--- src/rtl/dmem_arbiter_if.sv ---
// Bundle between the two requesters, the arbiter and the shared data memory.
interface dmem_arbiter_if #(
    parameter int unsigned DATA_W = 32,
    parameter int unsigned ADDR_W = 32
);
    // requester side
    logic              req0;
    logic              req1;
    logic              we0;
    logic              we1;
    logic [ADDR_W-1:0] addr0;
    logic [ADDR_W-1:0] addr1;
    logic [DATA_W-1:0] wd0;
    logic [DATA_W-1:0] wd1;
    logic              gnt0;
    logic              gnt1;
    logic              done0;
    logic              done1;
    logic              err0;
    logic              err1;
    logic [DATA_W-1:0] rdata0;
    logic [DATA_W-1:0] rdata1;
    // memory side
    logic              mem_WE;
    logic [ADDR_W-1:0] mem_Address;
    logic [DATA_W-1:0] mem_WD;
    logic [DATA_W-1:0] mem_RD;

    modport slave (
        input  req0, req1, we0, we1, addr0, addr1, wd0, wd1,
        output gnt0, gnt1, done0, done1, err0, err1, rdata0, rdata1,
        output mem_WE, mem_Address, mem_WD,
        input  mem_RD
    );

    modport master (
        output req0, req1, we0, we1, addr0, addr1, wd0, wd1,
        input  gnt0, gnt1, done0, done1, err0, err1, rdata0, rdata1,
        input  mem_WE, mem_Address, mem_WD,
        output mem_RD
    );
endinterface

--- src/rtl/dmem_arbiter.sv ---
// Two-port round-robin arbiter with bounded hold window in front of single-port data_mem.
module dmem_arbiter #(
    parameter int unsigned DATA_W     = 32,
    parameter int unsigned ADDR_W     = 32,
    parameter int unsigned DEPTH      = 100,
    parameter int unsigned MAX_HOLD   = 4,
    parameter int unsigned FIXED_PRIO = 0
) (
    input  logic          clk,
    input  logic          reset,
    dmem_arbiter_if.slave bus
);
    localparam int unsigned HOLD_W = (MAX_HOLD > 1) ? $clog2(MAX_HOLD) : 1;
    localparam logic [HOLD_W-1:0] HOLD_LAST = HOLD_W'(MAX_HOLD - 1);
    localparam logic [ADDR_W-1:0] DEPTH_A   = ADDR_W'(DEPTH);

    typedef enum logic [1:0] {IDLE, OWN0, OWN1} state_t;

    state_t              state_q, state_d;
    logic                last_q, last_d;     // 1: port 1 owned most recently
    logic [HOLD_W-1:0]   hold_q, hold_d;
    logic                done0_q, done1_q, err0_q, err1_q;
    logic [DATA_W-1:0]   rdata0_q, rdata1_q;

    logic                xfer0, xfer1, in_range;
    logic                sel_we;
    logic [ADDR_W-1:0]   sel_addr;
    logic [DATA_W-1:0]   sel_wd;

    assign xfer0 = (state_q == OWN0) && bus.req0;
    assign xfer1 = (state_q == OWN1) && bus.req1;

    // Route the transferring port to memory; everything idles at zero otherwise
    always_comb begin
        sel_we   = 1'b0;
        sel_addr = '0;
        sel_wd   = '0;
        if (xfer0) begin
            sel_we   = bus.we0;
            sel_addr = bus.addr0;
            sel_wd   = bus.wd0;
        end else if (xfer1) begin
            sel_we   = bus.we1;
            sel_addr = bus.addr1;
            sel_wd   = bus.wd1;
        end
    end

    assign in_range        = sel_addr < DEPTH_A;
    assign bus.mem_WE      = sel_we & in_range;
    assign bus.mem_Address = sel_addr;
    assign bus.mem_WD      = sel_wd;

    // Ownership next-state: tie-break from IDLE, release on drop, forced handoff on full hold window
    always_comb begin
        state_d = state_q;
        last_d  = last_q;
        hold_d  = hold_q;
        unique case (state_q)
            IDLE: begin
                hold_d = '0;
                if (bus.req0 && bus.req1) begin
                    state_d = ((FIXED_PRIO != 0) || last_q) ? OWN0 : OWN1;
                end else if (bus.req0) begin
                    state_d = OWN0;
                end else if (bus.req1) begin
                    state_d = OWN1;
                end
            end
            OWN0: begin
                if (!bus.req0) begin
                    state_d = bus.req1 ? OWN1 : IDLE;
                    last_d  = 1'b0;
                    hold_d  = '0;
                end else if (hold_q == HOLD_LAST) begin
                    if (bus.req1) begin
                        state_d = OWN1;
                        last_d  = 1'b0;
                        hold_d  = '0;
                    end
                end else begin
                    hold_d = hold_q + HOLD_W'(1);
                end
            end
            OWN1: begin
                if (!bus.req1) begin
                    state_d = bus.req0 ? OWN0 : IDLE;
                    last_d  = 1'b1;
                    hold_d  = '0;
                end else if (hold_q == HOLD_LAST) begin
                    if (bus.req0) begin
                        state_d = OWN0;
                        last_d  = 1'b1;
                        hold_d  = '0;
                    end
                end else begin
                    hold_d = hold_q + HOLD_W'(1);
                end
            end
            default: begin
                state_d = IDLE;
                hold_d  = '0;
            end
        endcase
    end

    // State, hold counter and per-transfer completion registers
    always_ff @(posedge clk or negedge reset) begin
        if (!reset) begin
            state_q  <= IDLE;
            last_q   <= 1'b1;
            hold_q   <= '0;
            done0_q  <= 1'b0;
            done1_q  <= 1'b0;
            err0_q   <= 1'b0;
            err1_q   <= 1'b0;
            rdata0_q <= '0;
            rdata1_q <= '0;
        end else begin
            state_q <= state_d;
            last_q  <= last_d;
            hold_q  <= hold_d;
            done0_q <= xfer0;
            done1_q <= xfer1;
            err0_q  <= xfer0 && !in_range;
            err1_q  <= xfer1 && !in_range;
            if (xfer0) begin
                if (!in_range) begin
                    rdata0_q <= '0;
                end else if (!bus.we0) begin
                    rdata0_q <= bus.mem_RD;
                end
            end
            if (xfer1) begin
                if (!in_range) begin
                    rdata1_q <= '0;
                end else if (!bus.we1) begin
                    rdata1_q <= bus.mem_RD;
                end
            end
        end
    end

    assign bus.gnt0   = (state_q == OWN0);
    assign bus.gnt1   = (state_q == OWN1);
    assign bus.done0  = done0_q;
    assign bus.done1  = done1_q;
    assign bus.err0   = err0_q;
    assign bus.err1   = err1_q;
    assign bus.rdata0 = rdata0_q;
    assign bus.rdata1 = rdata1_q;
endmodule

--- src/flat_wrapper.sv ---
// flat-port wrapper written by rule: the top's interface ports become plain ports
module dmem_arbiter_flat 
#(
    parameter int unsigned DATA_W     = 32,
    parameter int unsigned ADDR_W     = 32,
    parameter int unsigned DEPTH      = 100,
    parameter int unsigned MAX_HOLD   = 4,
    parameter int unsigned FIXED_PRIO = 0
)
  (clk, reset, bus_req0, bus_req1, bus_we0, bus_we1, bus_addr0, bus_addr1, bus_wd0, bus_wd1, bus_gnt0, bus_gnt1, bus_done0, bus_done1, bus_err0, bus_err1, bus_rdata0, bus_rdata1, bus_mem_WE, bus_mem_Address, bus_mem_WD, bus_mem_RD);
  dmem_arbiter_if #(.DATA_W(DATA_W), .ADDR_W(ADDR_W)) bus_i ();
  input  logic clk;
  input  logic reset;
  input wire logic [$bits(bus_i.req0)-1:0] bus_req0;
  input wire logic [$bits(bus_i.req1)-1:0] bus_req1;
  input wire logic [$bits(bus_i.we0)-1:0] bus_we0;
  input wire logic [$bits(bus_i.we1)-1:0] bus_we1;
  input wire logic [$bits(bus_i.addr0)-1:0] bus_addr0;
  input wire logic [$bits(bus_i.addr1)-1:0] bus_addr1;
  input wire logic [$bits(bus_i.wd0)-1:0] bus_wd0;
  input wire logic [$bits(bus_i.wd1)-1:0] bus_wd1;
  output wire logic [$bits(bus_i.gnt0)-1:0] bus_gnt0;
  output wire logic [$bits(bus_i.gnt1)-1:0] bus_gnt1;
  output wire logic [$bits(bus_i.done0)-1:0] bus_done0;
  output wire logic [$bits(bus_i.done1)-1:0] bus_done1;
  output wire logic [$bits(bus_i.err0)-1:0] bus_err0;
  output wire logic [$bits(bus_i.err1)-1:0] bus_err1;
  output wire logic [$bits(bus_i.rdata0)-1:0] bus_rdata0;
  output wire logic [$bits(bus_i.rdata1)-1:0] bus_rdata1;
  output wire logic [$bits(bus_i.mem_WE)-1:0] bus_mem_WE;
  output wire logic [$bits(bus_i.mem_Address)-1:0] bus_mem_Address;
  output wire logic [$bits(bus_i.mem_WD)-1:0] bus_mem_WD;
  input wire logic [$bits(bus_i.mem_RD)-1:0] bus_mem_RD;
  assign bus_i.req0 = bus_req0;
  assign bus_i.req1 = bus_req1;
  assign bus_i.we0 = bus_we0;
  assign bus_i.we1 = bus_we1;
  assign bus_i.addr0 = bus_addr0;
  assign bus_i.addr1 = bus_addr1;
  assign bus_i.wd0 = bus_wd0;
  assign bus_i.wd1 = bus_wd1;
  assign bus_gnt0 = bus_i.gnt0;
  assign bus_gnt1 = bus_i.gnt1;
  assign bus_done0 = bus_i.done0;
  assign bus_done1 = bus_i.done1;
  assign bus_err0 = bus_i.err0;
  assign bus_err1 = bus_i.err1;
  assign bus_rdata0 = bus_i.rdata0;
  assign bus_rdata1 = bus_i.rdata1;
  assign bus_mem_WE = bus_i.mem_WE;
  assign bus_mem_Address = bus_i.mem_Address;
  assign bus_mem_WD = bus_i.mem_WD;
  assign bus_i.mem_RD = bus_mem_RD;
  dmem_arbiter #(.DATA_W(DATA_W), .ADDR_W(ADDR_W), .DEPTH(DEPTH), .MAX_HOLD(MAX_HOLD), .FIXED_PRIO(FIXED_PRIO)) u_core (.clk(clk), .reset(reset), .bus(bus_i));
endmodule
--- config.mk ---
export PLATFORM = ihp-sg13g2
export DESIGN_NAME = dmem_arbiter_flat
export DESIGN_NICKNAME = d
export VERILOG_FILES = /design/src/rtl/dmem_arbiter_if.sv /design/src/rtl/dmem_arbiter.sv /design/src/flat_wrapper.sv
export SDC_FILE = /design/constraint.sdc
export NUM_CORES = 1
export LEC_CHECK = 0
export BUFFER_PORTS_ARGS = -buffer_cell sg13g2_buf_2
export CAP_MARGIN = 20
export CORE_UTILIZATION = 49
export CTS_BUF_LIST = sg13g2_buf_16
export CTS_CLUSTER_SIZE = 4
export DETAILED_ROUTE_END_ITERATION = 10
export MAX_ROUTING_LAYER = Metal4
export PLACE_DENSITY = 0.89
export SYNTH_ARGS = -nofsm -noshare
export SYNTH_HDL_FRONTEND = slang
export SYNTH_SLANG_ARGS = --single-unit
--- constraint.sdc ---
create_clock -name clk -period 3.45 [get_ports clk]
set_input_delay 0.8625 -clock clk [delete_from_list [all_inputs] [get_ports clk]]
set_output_delay 0.8625 -clock clk [all_outputs]
set_load 0.05 [all_outputs]
--- ihp-sg13g2_excerpts/config.mk ---
# Some lines of ihp-sg13g2/config.mk
# A value set with ?= is a default, which the design's own settings replace.
export DONT_USE_CELLS += \
sg13g2_lgcp_1 \
sg13g2_sighold \
sg13g2_slgcp_1 \
sg13g2_dfrbp_2
export IO_PLACER_V ?= Metal2
export IO_PLACER_H ?= Metal3
export CORE_MARGIN ?= 17.5
export PLACE_DENSITY ?= 0.65
export MIN_ROUTING_LAYER    ?= Metal2
export MAX_ROUTING_LAYER    ?= Metal5
--- ihp-sg13g2_excerpts/tech.lef ---
# Some lines of ihp-sg13g2/lef/sg13g2_tech.lef
LAYER Metal1
  TYPE ROUTING ;
  DIRECTION HORIZONTAL ;
  PITCH 0.42 ;
  WIDTH 0.16 ;
END Metal1
LAYER Metal2
  TYPE ROUTING ;
  DIRECTION VERTICAL ;
  PITCH 0.48 ;
  WIDTH 0.20 ;
END Metal2
LAYER Metal3
  TYPE ROUTING ;
  DIRECTION HORIZONTAL ;
  PITCH 0.42 ;
  WIDTH 0.20 ;
END Metal3
LAYER Metal4
  TYPE ROUTING ;
  DIRECTION VERTICAL ;
  PITCH 0.48 ;
  WIDTH 0.20 ;
END Metal4
LAYER Metal5
  TYPE ROUTING ;
  DIRECTION HORIZONTAL ;
  PITCH 0.42 ;
  WIDTH 0.20 ;
END Metal5
# Some lines of ihp-sg13g2/lef/sg13g2_stdcell.lef
SITE CoreSite
  CLASS CORE ;
  SIZE 0.48 BY 3.78 ;
END CoreSite
--- ihp-sg13g2_excerpts/setRC.tcl ---
# Some lines of ihp-sg13g2/setRC.tcl
# kohm/um and pF/um, for estimates until the routed wires are extracted.
set_layer_rc -layer Metal2 -resistance 2.53519E-03 -capacitance 1.69121E-04
set_layer_rc -layer Metal3 -resistance 1.54329E-03 -capacitance 1.82832E-04
set_layer_rc -layer Metal4 -resistance 6.31424E-04 -capacitance 1.66454E-04
set_layer_rc -layer Metal5 -resistance 6.84051E-04 -capacitance 8.57431E-05
set_wire_rc -signal -resistance 2.07259E-03 -capacitance 1.73072E-04
set_wire_rc -clock -resistance 2.48603E-03 -capacitance 1.44812E-04
--- ihp-sg13g2_excerpts/cells.lib ---
/* Excerpt of the cell library that the flow read, with its values unchanged. Cells: for some kinds
   of gate, the type with the most instances after synthesis of the first run. It also covers part
   of the worst setup path after layout of the first run. Delay tables are given for some arcs of
   that path, cut to the rows and columns near its slews and loads. Of an arc's conditions, only
   those that set its delay on the path are kept. Further tables are examples, with their first few
   index points only. Other cells, attributes and tables are omitted. */
/* ihp-sg13g2/lib/sg13g2_stdcell_typ_1p20V_25C.lib */
library (sg13g2_stdcell_typ_1p20V_25C) {
  delay_model : table_lookup;
  capacitive_load_unit (1,pf);
  leakage_power_unit : "1pW";
  time_unit : "1ns";
  voltage_unit : "1V";
  input_threshold_pct_fall : 50;
  input_threshold_pct_rise : 50;
  nom_temperature : 25;
  nom_voltage : 1.2;
  output_threshold_pct_fall : 50;
  output_threshold_pct_rise : 50;
  slew_lower_threshold_pct_fall : 20;
  slew_lower_threshold_pct_rise : 20;
  slew_upper_threshold_pct_fall : 80;
  slew_upper_threshold_pct_rise : 80;
  operating_conditions (sg13g2_stdcell_typ_1p20V_25C) {
    process : 1;
    temperature : 25;
    voltage : 1.2;
  }
  lu_table_template (TIMING_DELAY_7x7ds1) {
    variable_1 : input_net_transition;
    variable_2 : total_output_net_capacitance;
  }
  power_lut_template (passive_POWER_7x1ds1) {
    variable_1 : input_transition_time;
  }
  cell (sg13g2_a22oi_1) {
    area : 10.8486;
    cell_leakage_power : 138.865;
    pin (Y) {
      direction : "output";
      function : "!((A1*A2)+(B1*B2))";
      timing () {
        related_pin : "B2";
        timing_sense : negative_unate;
        timing_type : combinational;
        when : "(A1 * !A2)";
        cell_rise (TIMING_DELAY_7x7ds1) {
          index_1 ("0.0186, 0.0966, 0.174");
          index_2 ("0.001, 0.0234, 0.039");
          values ( \
            "0.0488768, 0.181292, 0.271338", \
            "0.0767183, 0.216653, 0.307048", \
            "0.0944001, 0.250369, 0.341671" \
          );
        }
      }
    }
    pin (A1) {
      direction : "input";
      capacitance : 0.00310361;
      rise_capacitance : 0.00308057;
      fall_capacitance : 0.00312665;
    }
    pin (A2) {
      direction : "input";
      capacitance : 0.00309569;
      rise_capacitance : 0.00314706;
      fall_capacitance : 0.00304433;
    }
    pin (B1) {
      direction : "input";
      capacitance : 0.00303787;
      rise_capacitance : 0.00317505;
      fall_capacitance : 0.0029007;
    }
    pin (B2) {
      direction : "input";
      capacitance : 0.00301539;
      rise_capacitance : 0.00307879;
      fall_capacitance : 0.002952;
    }
  }
  cell (sg13g2_and4_1) {
    area : 14.5152;
    pin (X) {
      direction : "output";
      function : "(A*B*C*D)";
      timing () {
        related_pin : "D";
        timing_sense : positive_unate;
        timing_type : combinational;
        cell_rise (TIMING_DELAY_7x7ds1) {
          index_1 ("0.0966, 0.174");
          index_2 ("0.001, 0.0234, 0.039, 0.0648");
          values ( \
            "0.167619, 0.250848, 0.296248, 0.368772", \
            "0.188147, 0.272422, 0.317811, 0.390374" \
          );
        }
      }
    }
    pin (A) {
      direction : "input";
      capacitance : 0.00236977;
      rise_capacitance : 0.0023564;
      fall_capacitance : 0.00238314;
    }
    pin (B) {
      direction : "input";
      capacitance : 0.00249579;
      rise_capacitance : 0.00253026;
      fall_capacitance : 0.00246131;
    }
    pin (C) {
      direction : "input";
      capacitance : 0.00249119;
      rise_capacitance : 0.00253497;
      fall_capacitance : 0.00244741;
    }
    pin (D) {
      direction : "input";
      capacitance : 0.00249915;
      rise_capacitance : 0.00255237;
      fall_capacitance : 0.00244592;
    }
  }
  cell (sg13g2_buf_1) {
    area : 7.2576;
    pin (X) {
      direction : "output";
      function : "A";
      timing () {
        related_pin : "A";
        timing_sense : positive_unate;
        timing_type : combinational;
        cell_fall (TIMING_DELAY_7x7ds1) {
          index_1 ("0.0186, 0.0966, 0.174");
          index_2 ("0.001, 0.0234, 0.039");
          values ( \
            "0.0526983, 0.107891, 0.142774", \
            "0.0854813, 0.142136, 0.177085", \
            "0.105421, 0.163464, 0.198522" \
          );
        }
      }
    }
    pin (A) {
      direction : "input";
      capacitance : 0.00226339;
      rise_capacitance : 0.00229273;
      fall_capacitance : 0.00223405;
    }
  }
  cell (sg13g2_buf_2) {
    area : 9.072;
    pin (X) {
      direction : "output";
      function : "A";
      timing () {
        related_pin : "A";
        timing_sense : positive_unate;
        timing_type : combinational;
        cell_rise (TIMING_DELAY_7x7ds1) {
          index_1 ("0.0186, 0.0966");
          index_2 ("0.0468, 0.078");
          values ( \
            "0.126202, 0.169967", \
            "0.164723, 0.20844" \
          );
        }
      }
    }
    pin (A) {
      direction : "input";
      capacitance : 0.00261926;
      rise_capacitance : 0.002663;
      fall_capacitance : 0.00257552;
    }
  }
  cell (sg13g2_dfrbpq_1) {
    area : 48.9888;
    cell_leakage_power : 510.516;
    pin (Q) {
      direction : "output";
      function : "IQ";
    }
    pin (CLK) {
      direction : "input";
      capacitance : 0.00276968;
      rise_capacitance : 0.00296935;
      fall_capacitance : 0.00253673;
      internal_power () {
        rise_power (passive_POWER_7x1ds1) {
          index_1 ("0.0186, 0.0966");
          values ( \
            "0.0110468, 0.0106605" \
          );
        }
      }
    }
    pin (D) {
      direction : "input";
      capacitance : 0.00141962;
      rise_capacitance : 0.00140953;
      fall_capacitance : 0.00142972;
    }
    pin (RESET_B) {
      direction : "input";
      capacitance : 0.00508666;
      rise_capacitance : 0.00509659;
      fall_capacitance : 0.00507838;
    }
    ff (IQ,IQN) {
      clear : "RESET_B'";
      clocked_on : "CLK";
      next_state : "D";
    }
  }
  cell (sg13g2_inv_1) {
    area : 5.4432;
    cell_leakage_power : 63.0032;
    pin (Y) {
      direction : "output";
      function : "!(A)";
    }
    pin (A) {
      direction : "input";
      capacitance : 0.00286745;
      rise_capacitance : 0.0029192;
      fall_capacitance : 0.00281571;
    }
  }
  cell (sg13g2_nand3_1) {
    area : 9.072;
    cell_leakage_power : 87.1848;
    pin (Y) {
      direction : "output";
      function : "!(A*B*C)";
    }
    pin (A) {
      direction : "input";
      capacitance : 0.00287977;
      rise_capacitance : 0.00291574;
      fall_capacitance : 0.0028438;
    }
    pin (B) {
      direction : "input";
      capacitance : 0.00300949;
      rise_capacitance : 0.00311491;
      fall_capacitance : 0.00290407;
    }
    pin (C) {
      direction : "input";
      capacitance : 0.00297917;
      rise_capacitance : 0.00310025;
      fall_capacitance : 0.00285809;
    }
  }
  cell (sg13g2_nand4_1) {
    area : 10.8864;
    pin (Y) {
      direction : "output";
      function : "!(A*B*C*D)";
      timing () {
        related_pin : "B";
        timing_sense : negative_unate;
        timing_type : combinational;
        cell_fall (TIMING_DELAY_7x7ds1) {
          index_1 ("0.0186, 0.0966, 0.174, 0.3294");
          index_2 ("0.001, 0.0234");
          values ( \
            "0.0712232, 0.249198", \
            "0.0971045, 0.281225", \
            "0.115536, 0.311595", \
            "0.142168, 0.366828" \
          );
        }
      }
    }
    pin (A) {
      direction : "input";
      capacitance : 0.00287103;
      rise_capacitance : 0.00290247;
      fall_capacitance : 0.00283958;
    }
    pin (B) {
      direction : "input";
      capacitance : 0.00301034;
      rise_capacitance : 0.00310698;
      fall_capacitance : 0.00291369;
    }
    pin (C) {
      direction : "input";
      capacitance : 0.00302907;
      rise_capacitance : 0.00313842;
      fall_capacitance : 0.00291972;
    }
    pin (D) {
      direction : "input";
      capacitance : 0.00299934;
      rise_capacitance : 0.00312127;
      fall_capacitance : 0.00287742;
    }
  }
  cell (sg13g2_nor2b_1) {
    area : 9.072;
    pin (Y) {
      direction : "output";
      function : "!(A+!B_N)";
      timing () {
        related_pin : "B_N";
        timing_sense : positive_unate;
        timing_type : combinational;
        cell_rise (TIMING_DELAY_7x7ds1) {
          index_1 ("0.0966, 0.174");
          index_2 ("0.001, 0.0234");
          values ( \
            "0.105429, 0.236985", \
            "0.126989, 0.258726" \
          );
        }
      }
    }
    pin (A) {
      direction : "input";
      capacitance : 0.00292348;
      rise_capacitance : 0.00299738;
      fall_capacitance : 0.00284958;
    }
    pin (B_N) {
      direction : "input";
      capacitance : 0.00226593;
      rise_capacitance : 0.00229613;
      fall_capacitance : 0.00223574;
    }
  }
  cell (sg13g2_nor4_2) {
    area : 21.7728;
    pin (Y) {
      direction : "output";
      function : "!(A+B+C+D)";
      timing () {
        related_pin : "D";
        timing_sense : negative_unate;
        timing_type : combinational;
        cell_rise (TIMING_DELAY_7x7ds1) {
          index_1 ("0.0966, 0.174");
          index_2 ("0.001, 0.0468");
          values ( \
            "0.0865372, 0.365531", \
            "0.10441, 0.392836" \
          );
        }
      }
    }
    pin (A) {
      direction : "input";
      capacitance : 0.00575888;
      rise_capacitance : 0.00569235;
      fall_capacitance : 0.0058254;
    }
    pin (B) {
      direction : "input";
      capacitance : 0.00571716;
      rise_capacitance : 0.00569981;
      fall_capacitance : 0.0057345;
    }
    pin (C) {
      direction : "input";
      capacitance : 0.00567206;
      rise_capacitance : 0.00570015;
      fall_capacitance : 0.00564397;
    }
    pin (D) {
      direction : "input";
      capacitance : 0.00553397;
      rise_capacitance : 0.00571868;
      fall_capacitance : 0.00534926;
    }
  }
  cell (sg13g2_o21ai_1) {
    area : 9.072;
    cell_leakage_power : 126.64;
    pin (Y) {
      direction : "output";
      function : "!((A1+A2)*B1)";
    }
    pin (A1) {
      direction : "input";
      capacitance : 0.00337155;
      rise_capacitance : 0.00346418;
      fall_capacitance : 0.00327892;
    }
    pin (A2) {
      direction : "input";
      capacitance : 0.0033406;
      rise_capacitance : 0.00352754;
      fall_capacitance : 0.00315366;
    }
    pin (B1) {
      direction : "input";
      capacitance : 0.00320963;
      rise_capacitance : 0.00329962;
      fall_capacitance : 0.00311964;
    }
  }
}
After elaboration in Yosys (flattened, before gate mapping)
Cells that the tools add are included.
- add/subtract/negate cells: 1
- order comparisons: 1
- equal/unequal tests: 11
- muxes and demuxes: 36
- bitwise logic cells: 1
- reductions and logical operators: 13
- operators by type and width (kind ; number):
    $mux 32 ; 8
    $lt 32x7->1 const B ; 1
    $mux 2 ; 16
    $mux 1 ; 9
    $ne 4x4->1 const B ; 2
    $ne 3x2->1 const B ; 2
    $ne 3x3->1 const B ; 2
    $pmux 2 s3 ; 1
    $reduce_and 2->1 ; 3
    $logic_and 1x1->1 ; 5
    $reduce_and 5->1 ; 1
    $eq 2x2->1 const B ; 2
    $ne 2x2->1 const B ; 2
    $pmux 2 s2 ; 1
    $reduce_and 3->1 ; 1
    $add 2x1->2 const B ; 1
    $eq 2x1->1 const B ; 1
    $logic_not 2->1 ; 1
    $pmux 1 s2 ; 1
    $reduce_bool 2->1 ; 1
    $and 1x1->1 ; 1
    $logic_not 1->1 ; 1
- flip-flop bits (word level): 73
- bits of input ports: 166
- output and inout port bits: 135
- word-level logic and storage cells: 72

Logic depth before layout (Yosys ltp)
Gate-level depths: netlist of the first run.
- word-level depth: 7
- gate-level depth with buffers: 13

Least setup slack after synthesis of the first run
Ideal clock, no wire load.
- path type: in2out
- from: input bus_req0
- to: output bus_mem_WE
- arrival: 2.473 ns
- data required time: 2.588 ns
- slack: 0.115 ns
- stages: 12
- path through: buf_8 > and2_1 > buf_4 > buf_16 > nand2_1 > o21ai_1 > nor4_2 > and4_1 > buf_8 > buf_8 > buf_4 > nor2b_1
- cells in the longest elaborated chain, start to end: 4
- elaborated cells on any way between the ends: 5
- classes of those cells: order compare (1); mux (2); bitwise (1); reduce/logical (1)
- RTL lines (what ; RTL line ; text):
    start, declared ; flat_wrapper.sv:14 ; input wire logic [$bits(bus_i.req0)-1:0] bus_req0;
    $logic_and 1x1->1 ; dmem_arbiter.sv:30 ; assign xfer0 = (state_q == OWN0) && bus.req0;
    $mux 32 ; dmem_arbiter.sv:38 ; if (xfer0) begin
    named net bus_mem_Address[13] ; flat_wrapper.sv:31 ; output wire logic [$bits(bus_i.mem_Address)-1:0] bus_mem_Address;
    $lt 32x7->1 ; dmem_arbiter.sv:49 ; assign in_range = sel_addr < DEPTH_A;
    $and 1x1->1 ; dmem_arbiter.sv:50 ; assign bus.mem_WE = sel_we & in_range;
    end, declared ; flat_wrapper.sv:30 ; output wire logic [$bits(bus_i.mem_WE)-1:0] bus_mem_WE;
The timed path passes the listed nets, and every way through them passes these cells.

Worst setup path after layout of the first run
- from: input bus_req0
- to: output bus_mem_WE
- cells in the longest elaborated chain, start to end: 4
- elaborated cells on any way between the ends: 5
- classes of those cells: order compare (1); mux (2); bitwise (1); reduce/logical (1)
- RTL lines (what ; RTL line):
    $logic_and 1x1->1 (*) ; dmem_arbiter.sv:30
    $mux 32 ; dmem_arbiter.sv:38
    $lt 32x7->1 ; dmem_arbiter.sv:49
    $and 1x1->1 (*) ; dmem_arbiter.sv:50
Every way passes the cells marked *; elsewhere a longest branch is shown, timed or not.

Cells and area after synthesis of the first run, for the excerpt's cell types
- cells by type (cell type ; number ; area (um2)):
    inv_1 ; 127 ; 691.3
    nand3_1 ; 81 ; 734.8
    o21ai_1 ; 81 ; 734.8
    dfrbpq_1 ; 73 ; 3576.2
    a22oi_1 ; 58 ; 629.2
    buf_1 ; 17 ; 123.4
    nor2b_1 ; 12 ; 108.9
    buf_2 ; 8 ; 72.6
    nand4_1 ; 4 ; 43.5
    nor4_2 ; 2 ; 43.5
    and4_1 ; 1 ; 14.5
    other types (15) ; 65 ; 829.2
    total ; 529 ; 7602.0

Cell delays on the worst setup path of the routed design of the first run
With extracted wires. A load is pins plus wire; the timer also models wire resistance, so a delay can differ from the table's value at that load.
- path type: in2out
- arrival at the input port: 0.8625 ns
- arc by arc (cell type ; arc ; transitions ; input wire delay (ns) ; slew at the input (ns) ; fanout ; load capacitance (pF) ; cell delay (ns)):
    buf_2 ; A to X ; fall to fall ; 0.0001 ; 0.0002 ; 7 ; 0.0286 ; 0.0891
    and2_1 ; B to X ; fall to fall ; 0.0002 ; 0.0552 ; 7 ; 0.0339 ; 0.1588
    buf_1 ; A to X ; fall to fall ; 0.0004 ; 0.1108 ; 8 ; 0.0346 ; 0.1709
    a22oi_1 ; B2 to Y ; fall to rise ; 0.0002 ; 0.1129 ; 2 ; 0.0111 ; 0.1447
    nand4_1 ; B to Y ; rise to fall ; 0.0002 ; 0.1288 ; 1 ; 0.0102 ; 0.1822
    nor4_2 ; D to Y ; fall to rise ; 0.0002 ; 0.1517 ; 1 ; 0.0035 ; 0.1150
    and4_1 ; D to X ; rise to rise ; 0.0000 ; 0.1077 ; 7 ; 0.0326 ; 0.2804
    nor2b_1 ; B_N to Y ; rise to rise ; 0.0007 ; 0.1492 ; 1 ; 0.0037 ; 0.1358
    buf_2 ; A to X ; rise to rise ; 0.0000 ; 0.0562 ; 1 ; 0.0579 ; 0.1595
- arrival: 2.3022 ns
- data required time: 2.5875 ns
- slack: 0.2853 ns

==> results.toml, run 1 <==
[run_status]
status = "complete, but fails checks"
violations = "fanout limit"

[global_routing]
grt_pass1_vias = 5172
antenna_found_initial = 0
grt-ovfl-total = 0
grt_max_degree = 17
grt_pass1_wl_um = 38500
track_usage = 0.187

[yosys]
synthTopCellsByArea = "dfrbpq_1 (47%), nand3_1 (9.7%), o21ai_1 (9.7%), inv_1 (9.1%), a22oi_1 (8.3%)"
synthDominantCellAreaShare = 0.470
synth_cells = 529
yosys.area.top_type = "dfrbpq_1"
ys_seq_area_frac = 0.470
syn_nets = 695
yosys_warnings = 1
netlist_area_mm2 = 0.00760
synth_cell_types = 26
ys_seq_elements = 73
syn_area_per_cell_um2 = 14.4

[worst_setup_path]
cp.arrival_ns = 2.30
path_common_cell = "buf_2"
critPathLaunchType = "input pin"
crit_chain = "buf_2 > and2_1 > buf_1 > a22oi_1 > nand4_1 > nor4_2 > and4_1 > nor2b_1 > buf_2"
critPathSlowestCell = "and4_1"
cp.required_ns = 2.59
slowest_delay_ns = 0.28
crit_fanout = 8
critical_path_class = "input pin to output port"
end_kind = "output port"

[die]
dieArea_mm2 = 0.0255
nWellTaps = 0
die_h_um = 160
core_region_area_mm2 = 0.0150
rows = 32
io_pins = 301
die_x_um = 160
initial_core_util = 0.508

[timing]
relSlewSlack = 0.878
fmax_mhz = 316
drv_fanout = 1
post-route-min-period_ns = 3.16
hold_viol_final = 0
worst_pin_slew_ns = 0.305
fin_tns_setup_ns = 0
fin_crit_sh = 0.917
skew_ns = 0.00244
rsz0062_at_grt = "no"
slew_viol_final = 0
setup_viol = 0

[placement]
dp_hpwl_um = 21900
portBuffers = 300
gp_congestion = 0.950

[clocking]
cts_buffers = 17
cts.repair.resized = 0
htree_levels = 4
cts_tree = "done"
cts_hold_buf = 0
cts_max_path_buffers = 2
clock-sinks = 73
worstSkewPairLatency_ns = 0.21
clockRootBuffer = "buf_16"
cts_setup_buffers = 0
clk_pin_slew_ns = 0.02

[layout]
fin_nets = 1036
fillers = 687
drive_gt1_frac = 0.368
syn2layout_area_growth_pct = 44.8
num_antenna_cells = 0

[drt]
drc_errors = 0
ant_nets = 0
wire_per_inst_um = 29.8
dr.pass1.iters = 4
wl_um = 26100
vias = 5160
vias_per_cell = 5.90
drt-initial-drc-count = 386

[hold_path]
min_path_type = "flip-flop to flip-flop"

[pwr]
power_density_mw_per_mm2 = 431
ir_worst_vdd_uv = 6520
fin_total_pwr_w = 0.00475
p_leak_nw = 334

[flow_run]
drv_cap = 0
## where the power goes
part	internal, W	switching (W)	total, W
clock	0.000715	0.000280	0.000995
sequential	0.00160	0.000124	0.00172
combinational	0.000560	0.00147	0.00203
## area by class of cell
| type | instances | area [um2] | share of cell area |
|---|---|---|---|
| multi-input cells | 286 | 2740 | 0.249 |
| clock inverters | 7 | 38.1 | 0.00346 |
| flip-flops and latches | 73 | 3580 | 0.325 |
| clock buffers | 17 | 771 | 0.0700 |
| inverters | 127 | 691 | 0.0628 |
| repair buffers | 365 | 3190 | 0.290 |
## sequential cells by signal (all words and copies together), names as in the netlist
signal / flops
u_core.bus.done0: 1
u_core.bus.err0: 1
u_core.bus.rdata1: 32
u_core.hold_q: 2
u_core.bus.rdata0: 32
u_core.state_q: 2
u_core.last_q: 1
u_core.bus.done1: 1
u_core.bus.err1: 1
## layer usage
metal   wire (um)  track usage
Metal4       1520      0.00265
Metal3      13000        0.230
Metal2      11600        0.315
Metal5          0            -
## through the flow
| stage | cells | setup slack [ns] | instance area (um2) | utilization | hold slack, ns |
|---|---|---|---|---|---|
| after floorplan | 529 | 0.115 | 7600 | - | 0.283 |
| after global placement | 851 | 0.413 | 10200 | 0.681 | 0.286 |
| after detailed placement | 851 | 0.279 | 10200 | 0.681 | 0.289 |
| after CTS | 875 | 0.275 | 11000 | 0.735 | 0.299 |
| after global routing | 875 | 0.148 | 11000 | 0.735 | 0.310 |
| final | 875 | 0.285 | 11000 | 0.735 | 0.300 |
## critical path: cells and delay by family
family,cells,cell delay (ns)
AOI/OAI and AO/OA,1,0.14
and+or+nand+nor,5,0.88
buffers and inverters,3,0.42
## synth_stat cells
cell type	instances
buf_8	12
and2_1	11
nand2_1	14
a21oi_2	2
and4_1	1
nor4_2	2
buf_16	1
nor2_1	7
a221oi_1	2
nand2b_1	1
buf_2	8
xor2_1	1
nor4_1	4
or2_1	1
o21ai_1	81
dfrbpq_1	73
nand2_2	1
a21o_1	1
inv_1	127
buf_1	17
a21oi_1	2
nand3_1	81
nand4_1	4
a22oi_1	58
buf_4	5
nor2b_1	12
## layout by cell type (no fill, tap or decap), types with 7 or more instances in the layout
cell type | Yosys | routed
inv_1 | 127 | 134
nand3_1 | 81 | 81
nand2_1 | 14 | 14
buf_16 | 1 | 17
dfrbpq_1 | 73 | 73
and2_1 | 11 | 11
buf_2 | 8 | 300
nor2_1 | 7 | 7
buf_1 | 17 | 65
a22oi_1 | 58 | 58
nor2b_1 | 12 | 12
o21ai_1 | 81 | 81
## kinds of logic after synthesis
logic type	share of synthesized area
buffers and inverters	0.169
AND/OR/NAND/NOR	0.167
AO/OA/AOI/OAI	0.191
XOR/XNOR	0.00191
flip-flops	0.470
## final timing paths
path	from	to	slack (ns)	cells after the start
setup / recovery	bus_req0	bus_mem_WE	0.29	9
hold / removal	u_core.bus.rdata1[18]	u_core.bus.rdata1[18]	0.30	2
setup reg to reg	u_core.state_q[1]	u_core.bus.rdata0[10]	0.88	14
hold reg to reg	u_core.bus.rdata1[18]	u_core.bus.rdata1[18]	0.30	2
max in group asynchronous	reset	u_core.bus.done0	1.81	4
min in group asynchronous	reset	u_core.bus.rdata1[4]	0.85	1
No activity file was read; power rests on OpenSTA's default activity.
==> run 2, diff against run 1 <==
==> constraint.sdc (replaced) <==
create_clock -name clk -period 3.45 [get_ports clk]
set_input_delay 0.1725 -clock clk [delete_from_list [all_inputs] [get_ports clk]]
set_output_delay 0.1725 -clock clk [all_outputs]
set_load 0.05 [all_outputs]
==> run 2 against run 1 <==
  * The flow still finishes with violations (fanout limit)
  * Via count is 0.17% lower
  * Non-clock buffer count shrank 4
  * Power rose by 0.24%
  * Highest routed layer unchanged
==> results.toml, run 2 (synthesized netlist as in run 1, its figures left out) <==
[run_status]
status = "complete, but fails checks"
violations = "fanout limit"

[clocking]
cts_max_path_buffers = 2
cts_tree = "done"
clk_pin_slew_ns = 0.02
cts_setup_buffers = 0
htree_levels = 4
cts.repair.resized = 0
cts_hold_buf = 0
cts_buffers = 17
worstSkewPairLatency_ns = 0.22
clock-sinks = 73
clockRootBuffer = "buf_16"

[die]
dieArea_mm2 = 0.0255
die_x_um = 160
io_pins = 301
die_h_um = 160
rows = 32
initial_core_util = 0.508
core_region_area_mm2 = 0.0150
nWellTaps = 0

[timing]
setup_viol = 0
post-route-min-period_ns = 2.47
fin_crit_sh = 0.717
fmax_mhz = 404
drv_fanout = 1
rsz0062_at_grt = "no"
skew_ns = 0.0133
hold_ws_ns = 0.131
relSlewSlack = 0.883
fin_tns_setup_ns = 0
worst_pin_slew_ns = 0.294
hold_viol_final = 0
slew_viol_final = 0

[global_routing]
grt_max_degree = 17
grt_pass1_vias = 5163
track_usage = 0.190
grt-ovfl-total = 0
antenna_found_initial = 0
grt_pass1_wl_um = 39200

[worst_setup_path]
cp.arrival_ns = 2.55
critPathLaunch = "u_core.state_q[0]"
r2r-end = "u_core.bus.rdata1[31]"
critPathLaunchType = "flip-flop"
crit_fanout = 8
endpoint = "u_core.bus.rdata1[31]"
ff2ff_path_depth = 13
critical_path_class = "flip-flop to flip-flop"
reg2reg_from = "u_core.state_q[0]"
cp.required_ns = 3.53
r2r_slack_ns = 0.98
end_kind = "flip-flop"

[placement]
gp_congestion = 0.971
dp_hpwl_um = 21900
place_inst = 847
dpl_cell_area_mm2 = 0.0102
portBuffers = 300

[drt]
wl_um = 26600
drt-initial-drc-count = 473
vias_per_cell = 5.91
ant_nets = 0
drc_errors = 0
wire_per_inst_um = 30.5
vias = 5151
dr.pass1.iters = 4

[pwr]
p_leak_nw = 346
power_density_mw_per_mm2 = 433
ir_worst_vdd_uv = 5450

[layout]
fin_nets = 1032
syn2layout_area_growth_pct = 44.4
fin_util = 0.733
layout_common_cells = "buf_2 (300), inv_1 (134), nand3_1 (81), o21ai_1 (81), dfrbpq_1 (73)"
fin_area_mm2 = 0.0110
finalNonFillerCells = 871
mostFrequentLayoutCell = "buf_2"
num_antenna_cells = 0
drive_gt1_frac = 0.370

[flow_run]
drv_cap = 0

[hold_path]
min_path_type = "input pin to flip-flop"
==> run 2: changes by cell type in the layout (fill, tap and decap cells not counted), sizes merged <==
cell,previous run,this run
buf,382,378
==> run 2: per-layer routing <==
metal / global-route usage / wire [um] / vias up
Metal4: 0.00726 / 1410 / 0
Metal3: 0.227 / 13000 / 259
Metal5: - / 0 / -
Metal1: - / - / 2500
Metal2: 0.326 / 12200 / 2392
==> run 2: metrics by stage <==
| step | worst slack [ns] | total power [W] |
|---|---|---|
| 5_1_grt | 0.810 | 0.00494 |
| 4_1_cts | 0.993 | 0.00476 |
| 2_1_floorplan | 1.49 | 0.00317 |
| 3_3_place_gp | 1.23 | 0.00366 |
| 6_report | 0.977 | 0.00476 |
| 3_5_place_dp | 1.04 | 0.00372 |
==> run 2: report_power, final <==
group          switching [W]  total, W  internal [W]
logic                0.00147   0.00203      0.000557
registers           0.000128   0.00172       0.00160
clock network       0.000285   0.00100      0.000715
==> run 2: critical path, cell delays in order (launching register included) <==
cell      delay, ns
dfrbpq_1       0.18
buf_1          0.13
and2_1         0.16
buf_1          0.17
a22oi_1        0.15
nand4_1        0.19
nor4_2         0.13
and4_1         0.26
buf_1          0.18
buf_1          0.18
buf_1          0.20
buf_1          0.22
nand3_1        0.13
o21ai_1        0.06
==> run 2: area by class of cell <==
class | count | area [um2]
Multi-Input combinational cell | 286 | 2740
Sequential cell | 73 | 3580
Timing Repair Buffer | 361 | 3160
Inverter | 127 | 691
Clock buffer | 17 | 771
Clock inverter | 7 | 38.1
Fill cell | 647 | 4000
==> run 2: how the worst min path moves through the flow <==
stage	from	cells after the start	end	slack, ns
after CTS	bus_mem_RD[15]	3	u_core.bus.rdata0[15]	0.11
after global placement	u_core.bus.rdata0[30]	2	u_core.bus.rdata0[30]	0.29
after floorplan	reset	0	u_core.bus.done0	0.27
after detailed placement	u_core.bus.rdata0[1]	2	u_core.bus.rdata0[1]	0.29
final	bus_mem_RD[15]	3	u_core.bus.rdata0[15]	0.13
after global routing	bus_mem_RD[28]	3	u_core.bus.rdata1[28]	0.10
==> run 3, diff against run 2 <==
Settings changed: ABC_AREA set to 1, CORE_UTILIZATION 49 to 41, PLACE_DENSITY 0.89 to 0.78.
Clock period 3.45 ns to 2.1 ns, I/O delays scaled along.
==> run 3 against run 2 <==
  * Via count decreased by 0.50%
  * Synthesized area increased by 5.1%
  * Worst setup slack got worse by 0.81 ns
  * Hold slack got worse by 0.050 ns
  * Critical path type is now flip-flop to output port
  * The flow still finishes with violations (fanout limit)
  * Sequential share of layout area decreased by 1.7 points
  * Power increased by 33%
  * Sequential power increased by 33%
  * Global-route usage decreased by 4.1 points
  * Highest routed layer unchanged
  * Utilization decreased by 12 points
  * Synthesized cell count increased by 12%
  * First-iteration DRC count decreased by 41%
  * Final cell count increased by 9.3%
==> results.toml, run 3 <==
[timing]
fin_tns_setup_ns = 0
relSlewSlack = 0.888
rsz0062_at_grt = "no"
hold_ws_ns = 0.0809
post-route-min-period_ns = 1.93
skew_ns = 0.00483
drv_fanout = 1
slew_viol_final = 0
fin_crit_sh = 0.920
setup_viol = 0
fmax_mhz = 517
worst_pin_slew_ns = 0.280
hold_viol_final = 0

[drt]
wire_per_inst_um = 26.4
dr.pass1.iters = 4
wl_metal2_um = 11900
drc_errors = 0
routed-wl-metal4_um = 601
vias_per_cell = 5.38
route.metal3.wl_um = 12600
vias = 5125
wl_um = 25100
ant_nets = 0
drt-initial-drc-count = 279

[pwr]
ir_worst_vdd_uv = 7200
power_density_mw_per_mm2 = 545
p_leak_nw = 540

[clocking]
clk_pin_slew_ns = 0.02
htree_levels = 4
clockRootBuffer = "buf_16"
worstSkewPairLatency_ns = 0.21
cts_hold_buf = 0
cts_tree = "done"
cts_max_path_buffers = 2
cts_buffers = 17
clock-sinks = 73

[hold_path]
min_to = "u_core.bus.rdata0[0]"
hold_depth = 3
hold_path.startpoint = "bus_mem_RD[0]"
min_path_type = "input pin to flip-flop"

[global_routing]
grt-ovfl-total = 0
grt_max_degree = 17
grt_pass1_wl_um = 36800
grt_pass1_vias = 5220
track_usage = 0.150
antenna_found_initial = 0

[worst_setup_path]
critPathSlowestCell = "dfrbpq_1"
slowest_delay_ns = 0.21
critical_path_class = "flip-flop to output port"
cp.required_ns = 2.00
path_common_cell = "nand2_1"
ff2ff_path_depth = 16
critPathLaunchType = "flip-flop"
crit_chain = "inv_1 > nand3_1 > buf_4 > inv_8 > buf_1 > nand2_1 > o21ai_1 > nor2_1 > nand2_1 > nor2b_1 > nand2_1 > nor2_2 > buf_2 > nand3_1 > o21ai_1 > buf_4"
end_kind = "output port"
reg2reg_from = "u_core.state_q[0]"
r2r-end = "u_core.bus.rdata0[6]"
cp.arrival_ns = 1.83
cp.buffers_inverters = 6
crit_fanout = 8
r2r_slack_ns = 0.26
crit_family = "buffers and inverters"

[layout]
seq_area_mm2 = 0.00358
layout_common_cells = "buf_2 (304), nand2_1 (206), dfrbpq_1 (73)"
fin_area_mm2 = 0.0116
drive_gt1_frac = 0.363
multi_input_area_mm2 = 0.00355
mostFrequentLayoutCell = "buf_2"
syn2layout_area_growth_pct = 44.9
fin_nets = 1113
fillers = 1045
num_antenna_cells = 0

[die]
rows = 36
nWellTaps = 0
initial_core_util = 0.422
die_x_um = 175
dieArea_mm2 = 0.0305
core_region_area_mm2 = 0.0189
io_pins = 301
die_h_um = 175

[placement]
gp_congestion = 0.826
dpl_cell_area_mm2 = 0.0107
portBuffers = 300
dp_hpwl_um = 21200

[yosys]
synthFlopType = "dfrbpq_1"
yosys_warnings = 1
synthDominantCellAreaShare = 0.447
synth_cell_types = 22
yosys.area.top_type = "dfrbpq_1"
synth_cells = 593
ys_seq_area_frac = 0.447
yosys.cell_count.top_type = "nand2_1"
synth_common_cells = "nand2_1 (207), dfrbpq_1 (73), nand4_1 (64)"
ys_seq_elements = 73
netlist_area_mm2 = 0.00799
syn_nets = 759
synthTopCellsByArea = "dfrbpq_1 (45%), nand2_1 (19%), nand4_1 (8.7%), o21ai_1 (4.9%), inv_1 (3.8%)"
syn_area_per_cell_um2 = 13.5

[flow_run]
drv_cap = 0

[run_status]
status = "complete, but fails checks"
violations = "fanout limit"
run 3: timing repair:
action,4_1_cts,5_1_grt
setup endpoints to repair,0,16
setup buffers,0,2
resized for setup,0,5
run 3: where the power goes:
group / switching (W) / total [W] / internal [W]
Combinational: 0.00169 / 0.00236 / 0.000668
Clock: 0.000481 / 0.00166 / 0.00118
Sequential: 0.0000898 / 0.00229 / 0.00220
run 3: kinds of logic (layout without fill, tap and decap cells):
family | Yosys count | count (layout) | share of synthesized area
AND/OR/NAND/NOR | 362 | 362 | 0.377
flip-flops | 73 | 73 | 0.447
buffers and inverters | 101 | 460 | 0.109
AO/OA/AOI/OAI | 57 | 57 | 0.0665
run 3: area by class of cell:
cell class | count | area share
Inverter | 59 | 0.0294
Timing Repair Buffer | 377 | 0.286
Clock inverter | 7 | 0.00329
Sequential cell | 73 | 0.309
Clock buffer | 17 | 0.0666
Multi-Input combinational cell | 419 | 0.306
run 3: through the flow:
| step | power [W] | util | instances | setup WS (ns) |
|---|---|---|---|---|
| 3_5_place_dp | 0.00465 | 0.567 | 926 | 0.174 |
| 6_report | 0.00631 | 0.611 | 952 | 0.167 |
| 2_1_floorplan | 0.00397 | - | 593 | 0.264 |
| 3_3_place_gp | 0.00463 | 0.567 | 926 | 0.270 |
| 5_1_grt | 0.00656 | 0.611 | 952 | 0.00540 |
| 4_1_cts | 0.00632 | 0.609 | 950 | 0.0812 |
run 3: worst max path at each step:
stage               depth (start not counted)                    end  slack, ns              start
detailed placement                         12  u_core.bus.rdata1[12]       0.17  u_core.state_q[1]
CTS                                        13             bus_mem_WE       0.08  u_core.state_q[1]
global route                               14             bus_mem_WE      0.005  u_core.state_q[1]
global placement                           12  u_core.bus.rdata0[24]       0.27  u_core.state_q[1]
floorplan                                  11             bus_mem_WE       0.26  u_core.state_q[1]
finish                                     16             bus_mem_WE       0.17  u_core.state_q[0]
run 3: tightest hold or removal path, stage by stage:
cell,delay (ns)
buf_2,0.07
nand4_1,0.04
nand2_1,0.04
run 3: metal layers:
metal	global-route usage	part of all wire
Metal5	-	0
Metal4	0.000742	0.024
Metal3	0.189	0.50
Metal2	0.248	0.47
